## config.mk

```make
export PLATFORM = ihp-sg13g2
export DESIGN_NAME = uart_receiver
export DESIGN_NICKNAME = d
export VERILOG_FILES = /design/src/rtl/uart_pkg.sv /design/src/rtl/sync_2ff.sv /design/src/rtl/uart_receiver.sv
export SDC_FILE = /design/constraint.sdc
export NUM_CORES = 1
export LEC_CHECK = 0
export BUFFER_PORTS_ARGS = -buffer_cell sg13g2_buf_2
export CORE_MARGIN = 25
export CORE_UTILIZATION = 43
export DETAILED_ROUTE_END_ITERATION = 10
export GPL_TIMING_DRIVEN = 0
export REMOVE_ABC_BUFFERS = 1
export SLEW_MARGIN = 10
export SYNTH_ARGS = -nofsm -noshare
export SYNTH_HDL_FRONTEND = slang
export SYNTH_SLANG_ARGS = --single-unit
```

## constraint.sdc

```tcl
create_clock -name clk -period 1.9 [get_ports clk]
set_input_delay 0.475 -clock clk [delete_from_list [all_inputs] [get_ports clk]]
set_output_delay 0.475 -clock clk [all_outputs]
set_load 0.01 [all_outputs]
```

## src/rtl/uart_pkg.sv

```systemverilog
// uart_pkg: shared UART state encodings and counter-width helper
package uart_pkg;
  typedef enum logic [2:0] {IDLE, START, DATA, STOP, BREAK} uart_rx_state_t;
  typedef enum logic [1:0] {TX_IDLE, TX_START, TX_DATA, TX_STOP} uart_tx_state_t;
  // Width of a counter that must hold values 0..n-1 (never narrower than 1 bit)
  function automatic int ctr_width(input int n);
    return (n > 1) ? $clog2(n) : 1;
  endfunction
endpackage

```

## src/rtl/sync_2ff.sv

```systemverilog
// sync_2ff: two-stage synchronizer for an asynchronous pad input
//   clk, rst : clock, asynchronous active-high reset (both stages load RST_VAL)
//   i_d      : asynchronous input
//   o_q      : synchronized output, two clocks behind i_d
module sync_2ff #(
  parameter logic RST_VAL = 1'b0
) (
  input  logic clk,
  input  logic rst,
  input  logic i_d,
  output logic o_q
);
  logic r_meta;
  always_ff @(posedge clk or posedge rst)
    if (rst) {o_q, r_meta} <= {2{RST_VAL}};
    else {o_q, r_meta} <= {r_meta, i_d};
endmodule

```

## src/rtl/uart_receiver.sv

```systemverilog
// uart_receiver: UART receive engine with one-entry valid/ready holding register
//   clk, rst  : clock, asynchronous active-high reset
//   RX        : serial line, idle high, asynchronous to clk
//   R_W       : received word, valid while R_valid
//   R_valid   : holding register full; R_ready accepts it
//   R_locked  : frame reception in progress
//   frame_err : one-cycle pulse, stop bit sampled low
//   overrun   : one-cycle pulse, word dropped because holding register was full
module uart_receiver
  import uart_pkg::*;
#(
  parameter int clk_reduction = 64,
  parameter int word_width = 8
) (
  input  logic                  clk,
  input  logic                  rst,
  input  logic                  RX,
  input  logic                  R_ready,
  output logic [word_width-1:0] R_W,
  output logic                  R_valid,
  output logic                  R_locked,
  output logic                  frame_err,
  output logic                  overrun
);
  localparam int CNT_W = ctr_width(clk_reduction);
  localparam int IDX_W = ctr_width(word_width + 1);
  localparam logic [CNT_W-1:0] HALF = CNT_W'(clk_reduction / 2 - 1);
  localparam logic [CNT_W-1:0] FULL = CNT_W'(clk_reduction - 1);
  localparam logic [IDX_W-1:0] LAST = IDX_W'(word_width - 1);
  logic                  w_rxs;
  logic [word_width:0]   w_shift_in;
  uart_rx_state_t        r_state;
  logic [CNT_W-1:0]      r_cnt;
  logic [IDX_W-1:0]      r_idx;
  logic [word_width-1:0] r_shift;
  sync_2ff #(.RST_VAL(1'b1)) u_sync (.clk(clk), .rst(rst), .i_d(RX), .o_q(w_rxs));
  // LSB-first: each new bit enters at the MSB and the word slides right
  assign w_shift_in = {w_rxs, r_shift};
  assign R_locked = r_state != IDLE;
  always_ff @(posedge clk or posedge rst)
    if (rst) begin
      r_state   <= IDLE;
      r_cnt     <= '0;
      r_idx     <= '0;
      r_shift   <= '0;
      R_W       <= '0;
      R_valid   <= 1'b0;
      frame_err <= 1'b0;
      overrun   <= 1'b0;
    end else begin
      frame_err <= 1'b0;
      overrun   <= 1'b0;
      r_cnt     <= r_cnt + CNT_W'(1);
      if (R_valid && R_ready) R_valid <= 1'b0;
      case (r_state)
        IDLE: if (!w_rxs) begin
          r_state <= START;
          r_cnt   <= '0;
        end
        START: if (r_cnt == HALF) begin
          r_cnt   <= '0;
          r_idx   <= '0;
          r_state <= w_rxs ? IDLE : DATA;
        end
        DATA: if (r_cnt == FULL) begin
          r_cnt   <= '0;
          r_shift <= w_shift_in[word_width:1];
          r_idx   <= r_idx + IDX_W'(1);
          if (r_idx == LAST) r_state <= STOP;
        end
        // Stop is sampled mid-bit, so IDLE is reached half a bit early and a
        // back-to-back start edge is never missed
        STOP: if (r_cnt == FULL) begin
          r_cnt <= '0;
          if (!w_rxs) begin
            frame_err <= 1'b1;
            r_state   <= BREAK;
          end else begin
            r_state <= IDLE;
            if (!R_valid || R_ready) begin
              R_W     <= r_shift;
              R_valid <= 1'b1;
            end else overrun <= 1'b1;
          end
        end
        // A line held low after a bad stop bit must not look like a new start
        BREAK: if (w_rxs) r_state <= IDLE;
        default: r_state <= IDLE;
      endcase
    end
endmodule

```

# Word level (Yosys, flattened, before mapping)

Index checks and enable logic that the tools add are counted.

Output and inout port bits: 12
Bits of input ports: 4
Logic and storage cells: 64
Flip-flop bits (word level): 34

Add/subtract/negate cells: 2
Reductions and logical operators: 11
Multiplexer cells: 28
Equal/unequal tests: 13

Operators with widths:

| cell                                                   | number |
|---|---|
| two-way mux 3 bit                                      | 7 |
| two-way mux 6 bit                                      | 3 |
| case mux 6 bit (3 select lines)                        | 1 |
| case mux 3 bit (5 select lines)                        | 1 |
| two-way mux 1 bit                                      | 12 |
| inequality test 2 bit (second input constant)          | 5 |
| two-way mux 4 bit                                      | 2 |
| case mux 4 bit (2 select lines)                        | 1 |
| adder 6 x 1 -> 6 bit (second input constant)           | 1 |
| equality test 3 x 2 -> 1 bit (second input constant)   | 2 |
| equality test 6 x 5 -> 1 bit (second input constant)   | 1 |
| equality test 6 bit (second input constant)            | 1 |
| AND reduction 6 bit                                    | 1 |
| adder 4 x 1 -> 4 bit (second input constant)           | 1 |
| equality test 4 x 3 -> 1 bit (second input constant)   | 1 |
| AND reduction 4 bit                                    | 1 |
| equality test 3 x 1 -> 1 bit (second input constant)   | 1 |
| equality test 3 bit (second input constant)            | 1 |
| zero test 3 bit                                        | 1 |
| AND reduction 3 bit                                    | 1 |
| nonzero test 3 bit                                     | 1 |
| two-way mux 2 bit                                      | 1 |
| inequality test 2 x 1 -> 1 bit (second input constant) | 1 |
| AND reduction 2 bit                                    | 1 |
| other kinds (5)                                        | 5 |

# Logic depth before layout (Yosys ltp)

Gate-level depths: netlist of the first run.

Word-level depth: 6
Mapped depth: 5
Mapped depth without buffers: 4

# By module

From an unflattened synthesis of the first run, not the netlist that was laid out.

Cell total of the unflattened synthesis: 128
Area total of the unflattened synthesis: 2661.7 sq um

Modules (own cells, without submodules):

| module        | instances | seq. area each (sq um) | cells an instance | area an instance (sq um) |
|---|---|---|---|---|
| uart_receiver | 1         | 1567.6                 | 123               | 2541.9 |
| sync_2ff      | 1         | 98.0                   | 5                 | 119.8 |

# Least setup slack after synthesis of the first run

Ideal clock, no wire load.

Path kind: register to register
Start: reg r_cnt[0]
End: reg R_W[0]
Arrival time: 1.002 ns
Library setup time: 0.118 ns
Clock period less this slack: 1.120 ns
Path buffers: 1
Stages on the path, launching flop included: 6
Slack: 0.780 ns
Path through: dfrbpq_1 nand4_1 nor3_2 nand4_1 buf_4 mux2_1

Longest elaborated chain between the ends: 2

RTL lines:

| element                              | RTL line            | RTL |
|---|---|---|
| start: declaration                   | uart_receiver.sv:33 | `logic [CNT_W-1:0] r_cnt;` |
| start signal: assignment             | uart_receiver.sv:53 | `r_cnt <= r_cnt + CNT_W'(1);` |
| equality test 6 bit                  | uart_receiver.sv:73 | `STOP: if (r_cnt == FULL) begin` |
| AND reduction 4 bit (no source line) | --                  |  |
| end signal: assignment               | uart_receiver.sv:81 | `R_W <= r_shift;` |
| end: declaration                     | uart_receiver.sv:19 | `output logic [word_width-1:0] R_W,` |

Every way passes these cells.
A chain may end at the register's enable or synchronous reset.

# Worst setup path after layout of the first run

Start: reg r_cnt[0]
End: reg r_shift[6]

Longest elaborated chain between the ends: 2

RTL lines:

| element                              | RTL line            | RTL |
|---|---|---|
| equality test 6 bit                  | uart_receiver.sv:65 | `DATA: if (r_cnt == FULL) begin` |
| AND reduction 2 bit (no source line) | --                  |  |
| end signal: assignment               | uart_receiver.sv:67 | `r_shift <= w_shift_in[word_width:1];` |
| end: declaration                     | uart_receiver.sv:35 | `logic [word_width-1:0] r_shift;` |

Every way passes these cells.

==> results by group, run 1 <==
Timing
  • Worst Max-Slew Pin Slew: about 370 ps
  • Slew Limit Fails: 0
  • Final hold vios: 0
  • Clock Skew: approximately 4.4 ps
  • Setup violations, final: 0
  • Rel. slew slack: 85.40%
  • Max-fanout violation count: 0
  • Fmax: 0.6740 GHz
  • RSZ-0062 raised after global routing: false
  • Tmin final: 1484 ps
  • Period utilization: 78.09%

Clock network
  • Clock transition at path regs: ~40 ps
  • Resized cells post-CTS: 0
  • H-Tree Depth: 3
  • Root Buffer: buf_4
  • # hold bufs at CTS: 0
  • CTS tree: done
  • Num CTS Buffers: 9
  • Num Clock Sinks: 34
  • CTS Buffer Depth: 2
  • Clk Latency, worst-skew pair: approximately 220 ps

Synth
  • Ys Warns: 1
  • Syn Inst Count: about 120
  • Post-synthesis sequential area ratio: 64.15%
  • Syn Std Cell Area: around 0.0026 mm2
  • Proportion of synthesized area in mux cells: between 10% and 20%
  • Synth unique cells: 24
  • Top post-synthesis cells by area: dfrbpq_1, mux2_1, nor2_1, a21oi_1, nand3_1
  • Yosys reg bits: 34
  • XOR/XNOR Fraction of Synth Area: between 2 and 3%
  • Largest family of logic cells by synthesized area: simple AND/OR/NAND/NOR gates
  • Simple-Gate Fraction of Synth Area: 14.12%
  • Cell taking the most area after synthesis: dfrbpq_1
  • Synth top area share: between 60 and 70%
  • Post-synthesis compound-gate area fraction: 4.681%
  • Syn Area/Cell: roughly 22 um2

Route
  • Final wirelength: just under 4000 um
  • Via/cell ratio: 6.266
  • Detailed Route Iter0 Violations: 54
  • DR WL/cell: ~25 um
  • DR vias: between 900 and 1,000
  • ANT nets after route: 0
  • Metal4 Wirelength: roughly 120 um
  • Metal3 WL: between 1500 and 2000 um
  • Metal2 wire length: 2075 um
  • DRC: 0
  • DR pass1 iterations: 4

Place
  • Port-buffer cells: 15
  • Placed cells: between 100 and 150
  • GPL Wtd Cong: between 0.4 and 0.5
  • DP Area: about 0.0028 mm2
  • Hpwl dp: between 2000 and 3000 um

Cells and area
  • Register Area: approximately 0.0017 mm2
  • Multi-input logic area: approximately 870 um2
  • Fillers: roughly 330
  • Area growth, synth to finish: 12.86%
  • Final net count: between 150 and 200
  • Share of cells above drive strength 1: between 10% and 20%
  • Fin area: ~0.0029 mm2
  • Finished Layout Cells: ~150
  • N_diodes: 0

Power
  • Peak supply drop: approximately 3.8 mV
  • Tot Pwr: 0.001648 W
  • Power per standard cell area: 562.4 mW/mm2
  • Leak Pwr: 192.4 nW

GRT
  • Initial antenna violation count: 0
  • GR Util Metal2: 9.660%
  • Vias in the first global route: 1,028
  • Busiest metal layer after global routing: Metal2
  • Metal4 GRT Util: 0%
  • First-pass GRT wire length: 6436 um
  • GRT Residual Overflow: 0
  • Grt Metal3 use: about 5.9%
  • Largest net degree at the start of global routing: 9
  • GRT Util Overall: 3.778%

Setup path
  • Reg2reg setup slack: approximately 420 ps
  • R2R Path Start: r_cnt[0]$_DFF_PP0_
  • Setup CP Type: flop to flop
  • CP startpoint kind: flop
  • CP Max Fanout: 8
  • CP max-delay cell: nand4_1
  • Worst EP arrival: ~1600 ps
  • CP peak stage delay: about 340 ps
  • Worst path cell trace: nand4_1 -> nor4_1 -> buf_1 -> mux2_1
  • CP Capture Type: flop
  • WP data required: 2010 ps
  • Crit path from: r_cnt[0]$_DFF_PP0_

Floorplan
  • # rows: 20
  • # Taps: 0
  • Die Y: approximately 130 um
  • # IOs: 16
  • Core ar.: just under 0.006 mm2
  • Chip width: about 130 um
  • Die Footprint: approximately 0.016 mm2
  • Initial Util: ~45%

Worst hold path
  • Hold/Removal Path Class: flop to flop
  • Worst hold start: u_sync.r_meta$_DFF_PP1_

Flow run
  • # Max-Cap Violations: 0

Run status
  • Status: finished, final reports clean
stage by stage:
step | setup WS (ps) | TNS (ps) | hold slack [ps] | util, %
after floorplan | 368.7 | 0 | 183.6 | -
after global placement | -65.12 | -485.6 | 184.1 | 46.66
after detailed placement | 175.7 | 0 | 184.2 | 47.41
after CTS | 152.9 | 0 | 195.3 | 50.22
after global routing | 272.9 | 0 | 205.9 | 50.47
final | 416.3 | 0 | 194.8 | 50.47
sequential cells by signal, summed over array words and instances, names as in the netlist:
| signal | flops |
|---|---|
| r_idx | 4 |
| R_W | 8 |
| u_sync.r_meta | 1 |
| r_cnt | 6 |
| frame_err | 1 |
| r_state | 3 |
| r_shift | 8 |
| R_valid | 1 |
| overrun | 1 |
| u_sync.o_q | 1 |
where the power goes:
part	internal (W)	switching [W]
registers	0.00107	0.0000460
clock network	0.000183	0.000170
logic	0.0000837	0.0000962
total	0.00134	0.000312
layout by cell type, fill, tap and decap left out, types with 2 or more instances in the layout:
| cell type | n |
|---|---|
| dfrbpq_1 | 34 |
| mux2_1 | 17 |
| buf_2 | 15 |
| inv_1 | 13 |
| nor2_1 | 12 |
| buf_4 | 10 |
| a21oi_1 | 8 |
| nand3_1 | 7 |
| nand2_1 | 7 |
| buf_1 | 6 |
| nor3_1 | 4 |
| xor2_1 | 3 |
| nand4_1 | 2 |
| a221oi_1 | 2 |
| xnor2_1 | 2 |
| and2_1 | 2 |
| nor2b_1 | 2 |
cell usage after synthesis:
cell	number
dfrbpq_1	34
mux2_1	17
nor2_1	12
a21oi_1	8
inv_1	7
nand2_1	7
nand3_1	7
nor3_1	4
xor2_1	3
a221oi_1	2
and2_1	2
nand4_1	2
nor2b_1	2
xnor2_1	2
a22oi_1	1
buf_2	1
buf_4	1
nand2b_1	1
nor3_2	1
nor4_1	1
o21ai_1	1
or2_1	1
or2_2	1
or4_1	1
final cells by class:
cell class                 count  share of cell area, %
clock buffer                   9                  4.458
clock inverter                 6                  1.115
inverter                       7                  1.300
multi-input combinational     76                  29.66
sequential                    34                  56.84
timing repair buffer          22                  6.625
path summary, 6_finish.rpt:
kind                                          end  cells after the start
setup / recovery           r_shift[6]$_DFFE_PP0P_                      4
hold / removal               u_sync.o_q$_DFF_PP1_                      0
setup reg to reg           r_shift[6]$_DFFE_PP0P_                      4
hold reg to reg              u_sync.o_q$_DFF_PP1_                      0
max in group asynchronous  r_shift[1]$_DFFE_PP0P_                      5
min in group asynchronous  r_state[1]$_DFFE_PP0P_                      3
critical path: cells and delay by family, from the launching register on:
family	cells	cell delay, ps
mux	1	210
buf+inv	1	280
simple gates	2	640
flops	1	230
cell families after synthesis:
kind of cell	count (synthesis)
AOI/OAI and AO/OA	12
xor gates and xnor gates	5
buffers and inverters	9
DFF	34
muxes	17
and+or+nand+nor	42
repair_timing:
action / CTS / global route
setup buffers: 0 / 1
endpoints found under the setup margin: 0 / 8
hold endpoints to repair: 0 / 0
routing by layer:
layer   vias up  part of all wire (%)
Metal5        -                     0
Metal4        0                   3.2
Metal3       26                    44
Metal2      435                    53
Metal1      504                     -
Power figures use the tool's default switching activity.
==> inputs of run 2 (changes only) <==
--- a/config.mk
+++ b/config.mk
@@ -5,11 +5,13 @@
 export SDC_FILE = /design/constraint.sdc
 export NUM_CORES = 1
 export LEC_CHECK = 0
+export ABC_AREA = 1
 export BUFFER_PORTS_ARGS = -buffer_cell sg13g2_buf_2
 export CORE_MARGIN = 25
 export CORE_UTILIZATION = 43
 export DETAILED_ROUTE_END_ITERATION = 10
 export GPL_TIMING_DRIVEN = 0
+export PLACE_DENSITY = 0.65
 export REMOVE_ABC_BUFFERS = 1
 export SLEW_MARGIN = 10
 export SYNTH_ARGS = -nofsm -noshare
==> constraint.sdc (replaced) <==
create_clock -name clk -period 1.2 [get_ports clk]
set_input_delay 0.3 -clock clk [delete_from_list [all_inputs] [get_ports clk]]
set_output_delay 0.3 -clock clk [all_outputs]
set_load 0.01 [all_outputs]
==> results by group, run 2 <==
Run status
  • Status: finished, final reports clean

Place
  • GPL Wtd Cong: 0.4769 (-1.7%)
  • Placed cells: 189 (+37%)
  • Port-buffer cells: 15 (unchanged)
  • Hpwl dp: 3474 um (+25%)
  • DP Area: 0.002981 mm2 (+8.3%)
  • Post-Place Setup Slack: -246.4 ps (-422.2 ps)

Clock network
  • Num Clock Sinks: 34 (unchanged)
  • Clk Latency, worst-skew pair: 220 ps (about the same)
  • Root Buffer: buf_4
  • H-Tree Depth: 3 (unchanged)
  • CTS tree: done
  • Clock transition at path regs: 40 ps (about the same)
  • Num CTS Buffers: 9 (unchanged)
  • CTS Buffer Depth: 2 (unchanged)
  • # hold bufs at CTS: 0 (unchanged)

GRT
  • Initial antenna violation count: 0 (unchanged)
  • Vias in the first global route: 1,258 (+22%)
  • Largest net degree at the start of global routing: 9 (unchanged)
  • GRT Residual Overflow: 0 (unchanged)
  • GRT Util Overall: 3.985% (+0.21 points)
  • First-pass GRT wire length: 7574 um (+18%)
  • Metal4 GRT Util: 0% (unchanged)
  • Busiest metal layer after global routing: Metal2
  • Grt Metal3 use: 6.307% (+0.41 points)
  • GR Util Metal2: 10.05% (+0.39 points)

Cells and area
  • Most frequent cells in the layout: nand2_1, dfrbpq_1, inv_1
  • Fillers: 368 (+13%)
  • Finished Layout Cells: 220 (+43%)
  • Fin area: 0.003333 mm2 (+14%)
  • Final net count: 220 (+43%)
  • Area growth, synth to finish: 18.59%
  • Share of cells above drive strength 1: 22.27% (+4.7 points)
  • Most common cell after layout, fill and taps aside: nand2_1
  • N_diodes: 0 (unchanged)
  • Top flop regs: R_W: 8 flops, r_shift: 8 flops, r_cnt: 6 flops

Route
  • DR vias: 1,254 (+30%)
  • Via/cell ratio: 5.700 (-9.0%)
  • DR WL/cell: 21.69 um (-14%)
  • Metal2 wire length: 2643 um (+27%)
  • Metal3 WL: 2068 um (+22%)
  • DRC: 0 (unchanged)
  • Metal4 Wirelength: 60 um (-51%)
  • Final wirelength: 4772 um (+22%)
  • DR pass1 iterations: 4 (unchanged)
  • Detailed Route Iter0 Violations: 46 (-15%)
  • ANT nets after route: 0 (unchanged)

Setup path
  • Worst path cell trace: nand2_2 -> nor3_2 -> nand3_1 -> nor3_2 -> buf_8 -> buf_1 -> nand3_1 -> nand2_1
  • CP Buf/Inv Count: 2 (+1)
  • WP data required: 1300 ps (-710 ps)
  • Cell family with most CP delay: simple AND/OR/NAND/NOR gates
  • CP peak stage delay: 190 ps (-150 ps)
  • Worst EP arrival: 1220 ps (-370 ps)
  • Setup CP Type: flop to flop
  • CP Capture Type: flop
  • CP max-delay cell: dfrbpq_2
  • CP startpoint kind: flop
  • CP Max Fanout: 5 (-3)

Floorplan
  • Chip width: 130.8 um (+2.5%)
  • # rows: 21 (+5.0%)
  • Initial Util: 44.17% (-0.55 points)
  • # IOs: 16 (unchanged)
  • Die Footprint: 0.01712 mm2 (+5.0%)
  • # Taps: 0 (unchanged)
  • Die Y: 130.8 um (+2.5%)
  • Core ar.: 0.006363 mm2 (+9.6%)

Synth
  • Post-synthesis sequential area ratio: 59.26% (-4.9 points)
  • Synth unique cells: 17 (-29%)
  • Syn Area/Cell: 16.83 um2 (-23%)
  • Syn Std Cell Area: 0.002811 mm2 (+8.2%)
  • Yosys reg bits: 34 (unchanged)
  • Top post-synthesis cells by area: dfrbpq_1, nand2_1, nand3_1, mux2_1, nor2_1
  • Syn Inst Count: 167 (+40%)
  • Synth top area share: 59.26% (-4.9 points)
  • Commonest cells post-synth: nand2_1, dfrbpq_1, nand3_1, inv_1, nor2_1
  • Ys Warns: 1 (unchanged)
  • Synth Flop Type: dfrbpq_1
  • Most common cell in the netlist: nand2_1
  • Cell taking the most area after synthesis: dfrbpq_1

Power
  • Peak supply drop: 4.745 mV (+25%)
  • Power per standard cell area: 893.7 mW/mm2 (+59%)
  • Tot Pwr: 0.002979 W (+81%)
  • Leak Pwr: 202.7 nW (+5.4%)

Timing
  • Rel. slew slack: 90.09% (+4.7 points)
  • Tmin final: 1123 ps (-360.6 ps)
  • Fmax: 0.8904 GHz (+32%)
  • Clock Skew: 5.620 ps (+1.183 ps)
  • Setup violations, final: 0 (unchanged)
  • Max-fanout violation count: 0 (unchanged)
  • RSZ-0062 raised after global routing: true
  • Period utilization: 93.59% (+15 points)
  • Final worst slack: 76.96 ps (-339.4 ps)
  • Worst Max-Slew Pin Slew: 248.5 ps (-117.4 ps)
  • Final hold vios: 0 (unchanged)
  • Slew Limit Fails: 0 (unchanged)

Flow run
  • # Max-Cap Violations: 0 (unchanged)

Worst hold path
  • Hold/Removal Path Class: primary input to flop
[run 2: layout make-up]
type / count / area (um2) / area share, %
clock buffers: 9 / 130.6 / 3.919
clock inverters: 6 / 32.66 / 0.9799
multi-input cells: 115 / 1063 / 31.90
inverters: 16 / 87.09 / 2.613
flip-flops and latches: 34 / 1675 / 50.24
repair buffers: 40 / 344.7 / 10.34
[run 2: power breakdown]
part           internal [W]  switching, W  total, W
Clock              0.000289      0.000270  0.000560
Combinational      0.000240      0.000370  0.000610
Sequential          0.00173     0.0000750   0.00181
Total               0.00226      0.000715   0.00298
[run 2: cell families after synthesis]
family	Yosys count	share of synthesized area [%]
flip-flops	34	59.26
buffers and inverters	18	4.196
AND/OR/NAND/NOR	102	30.08
multiplexers	7	4.519
AO/OA/AOI/OAI	6	1.937
[run 2: path summary, 6_finish.rpt]
kind | startpoint | end | slack [ps] | cells after the start
hold reg to reg | u_sync.r_meta$_DFF_PP1_ | u_sync.o_q$_DFF_PP1_ | 200 | 0
setup / recovery | r_cnt[0]$_DFF_PP0_ | R_W[7]$_DFFE_PP0P_ | 80 | 8
setup reg to reg | r_cnt[0]$_DFF_PP0_ | R_W[7]$_DFFE_PP0P_ | 80 | 8
max in group asynchronous | rst | r_cnt[0]$_DFF_PP0_ | 430 | 4
min in group asynchronous | rst | u_sync.o_q$_DFF_PP1_ | 460 | 3
hold / removal | RX | u_sync.r_meta$_DFF_PP1_ | 180 | 2
[run 2: stage by stage]
stage	utilization, %	setup TNS, ps	hold slack, ps
floorplan	-	0	183.6
detailed placement	46.85	-2030	184.2
global route	52.38	-102.9	164.6
CTS	50.01	0	167.7
finish	52.38	0	183.7
global placement	45.82	-6462	185.0
[run 2: timing repair]
| item | CTS | global route |
|---|---|---|
| hold endpoints to repair | 0 | 0 |
| resized for setup | 1 | 17 |
| pin swaps | 3 | 9 |
| endpoints found under the setup margin | 10 | 22 |
| setup buffers | 5 | 11 |
[run 2: routing by layer]
metal	vias to the layer above	share of wire [%]
Metal5	-	0
Metal4	0	1.3
Metal3	19	43
Metal2	572	55
Metal1	663	-
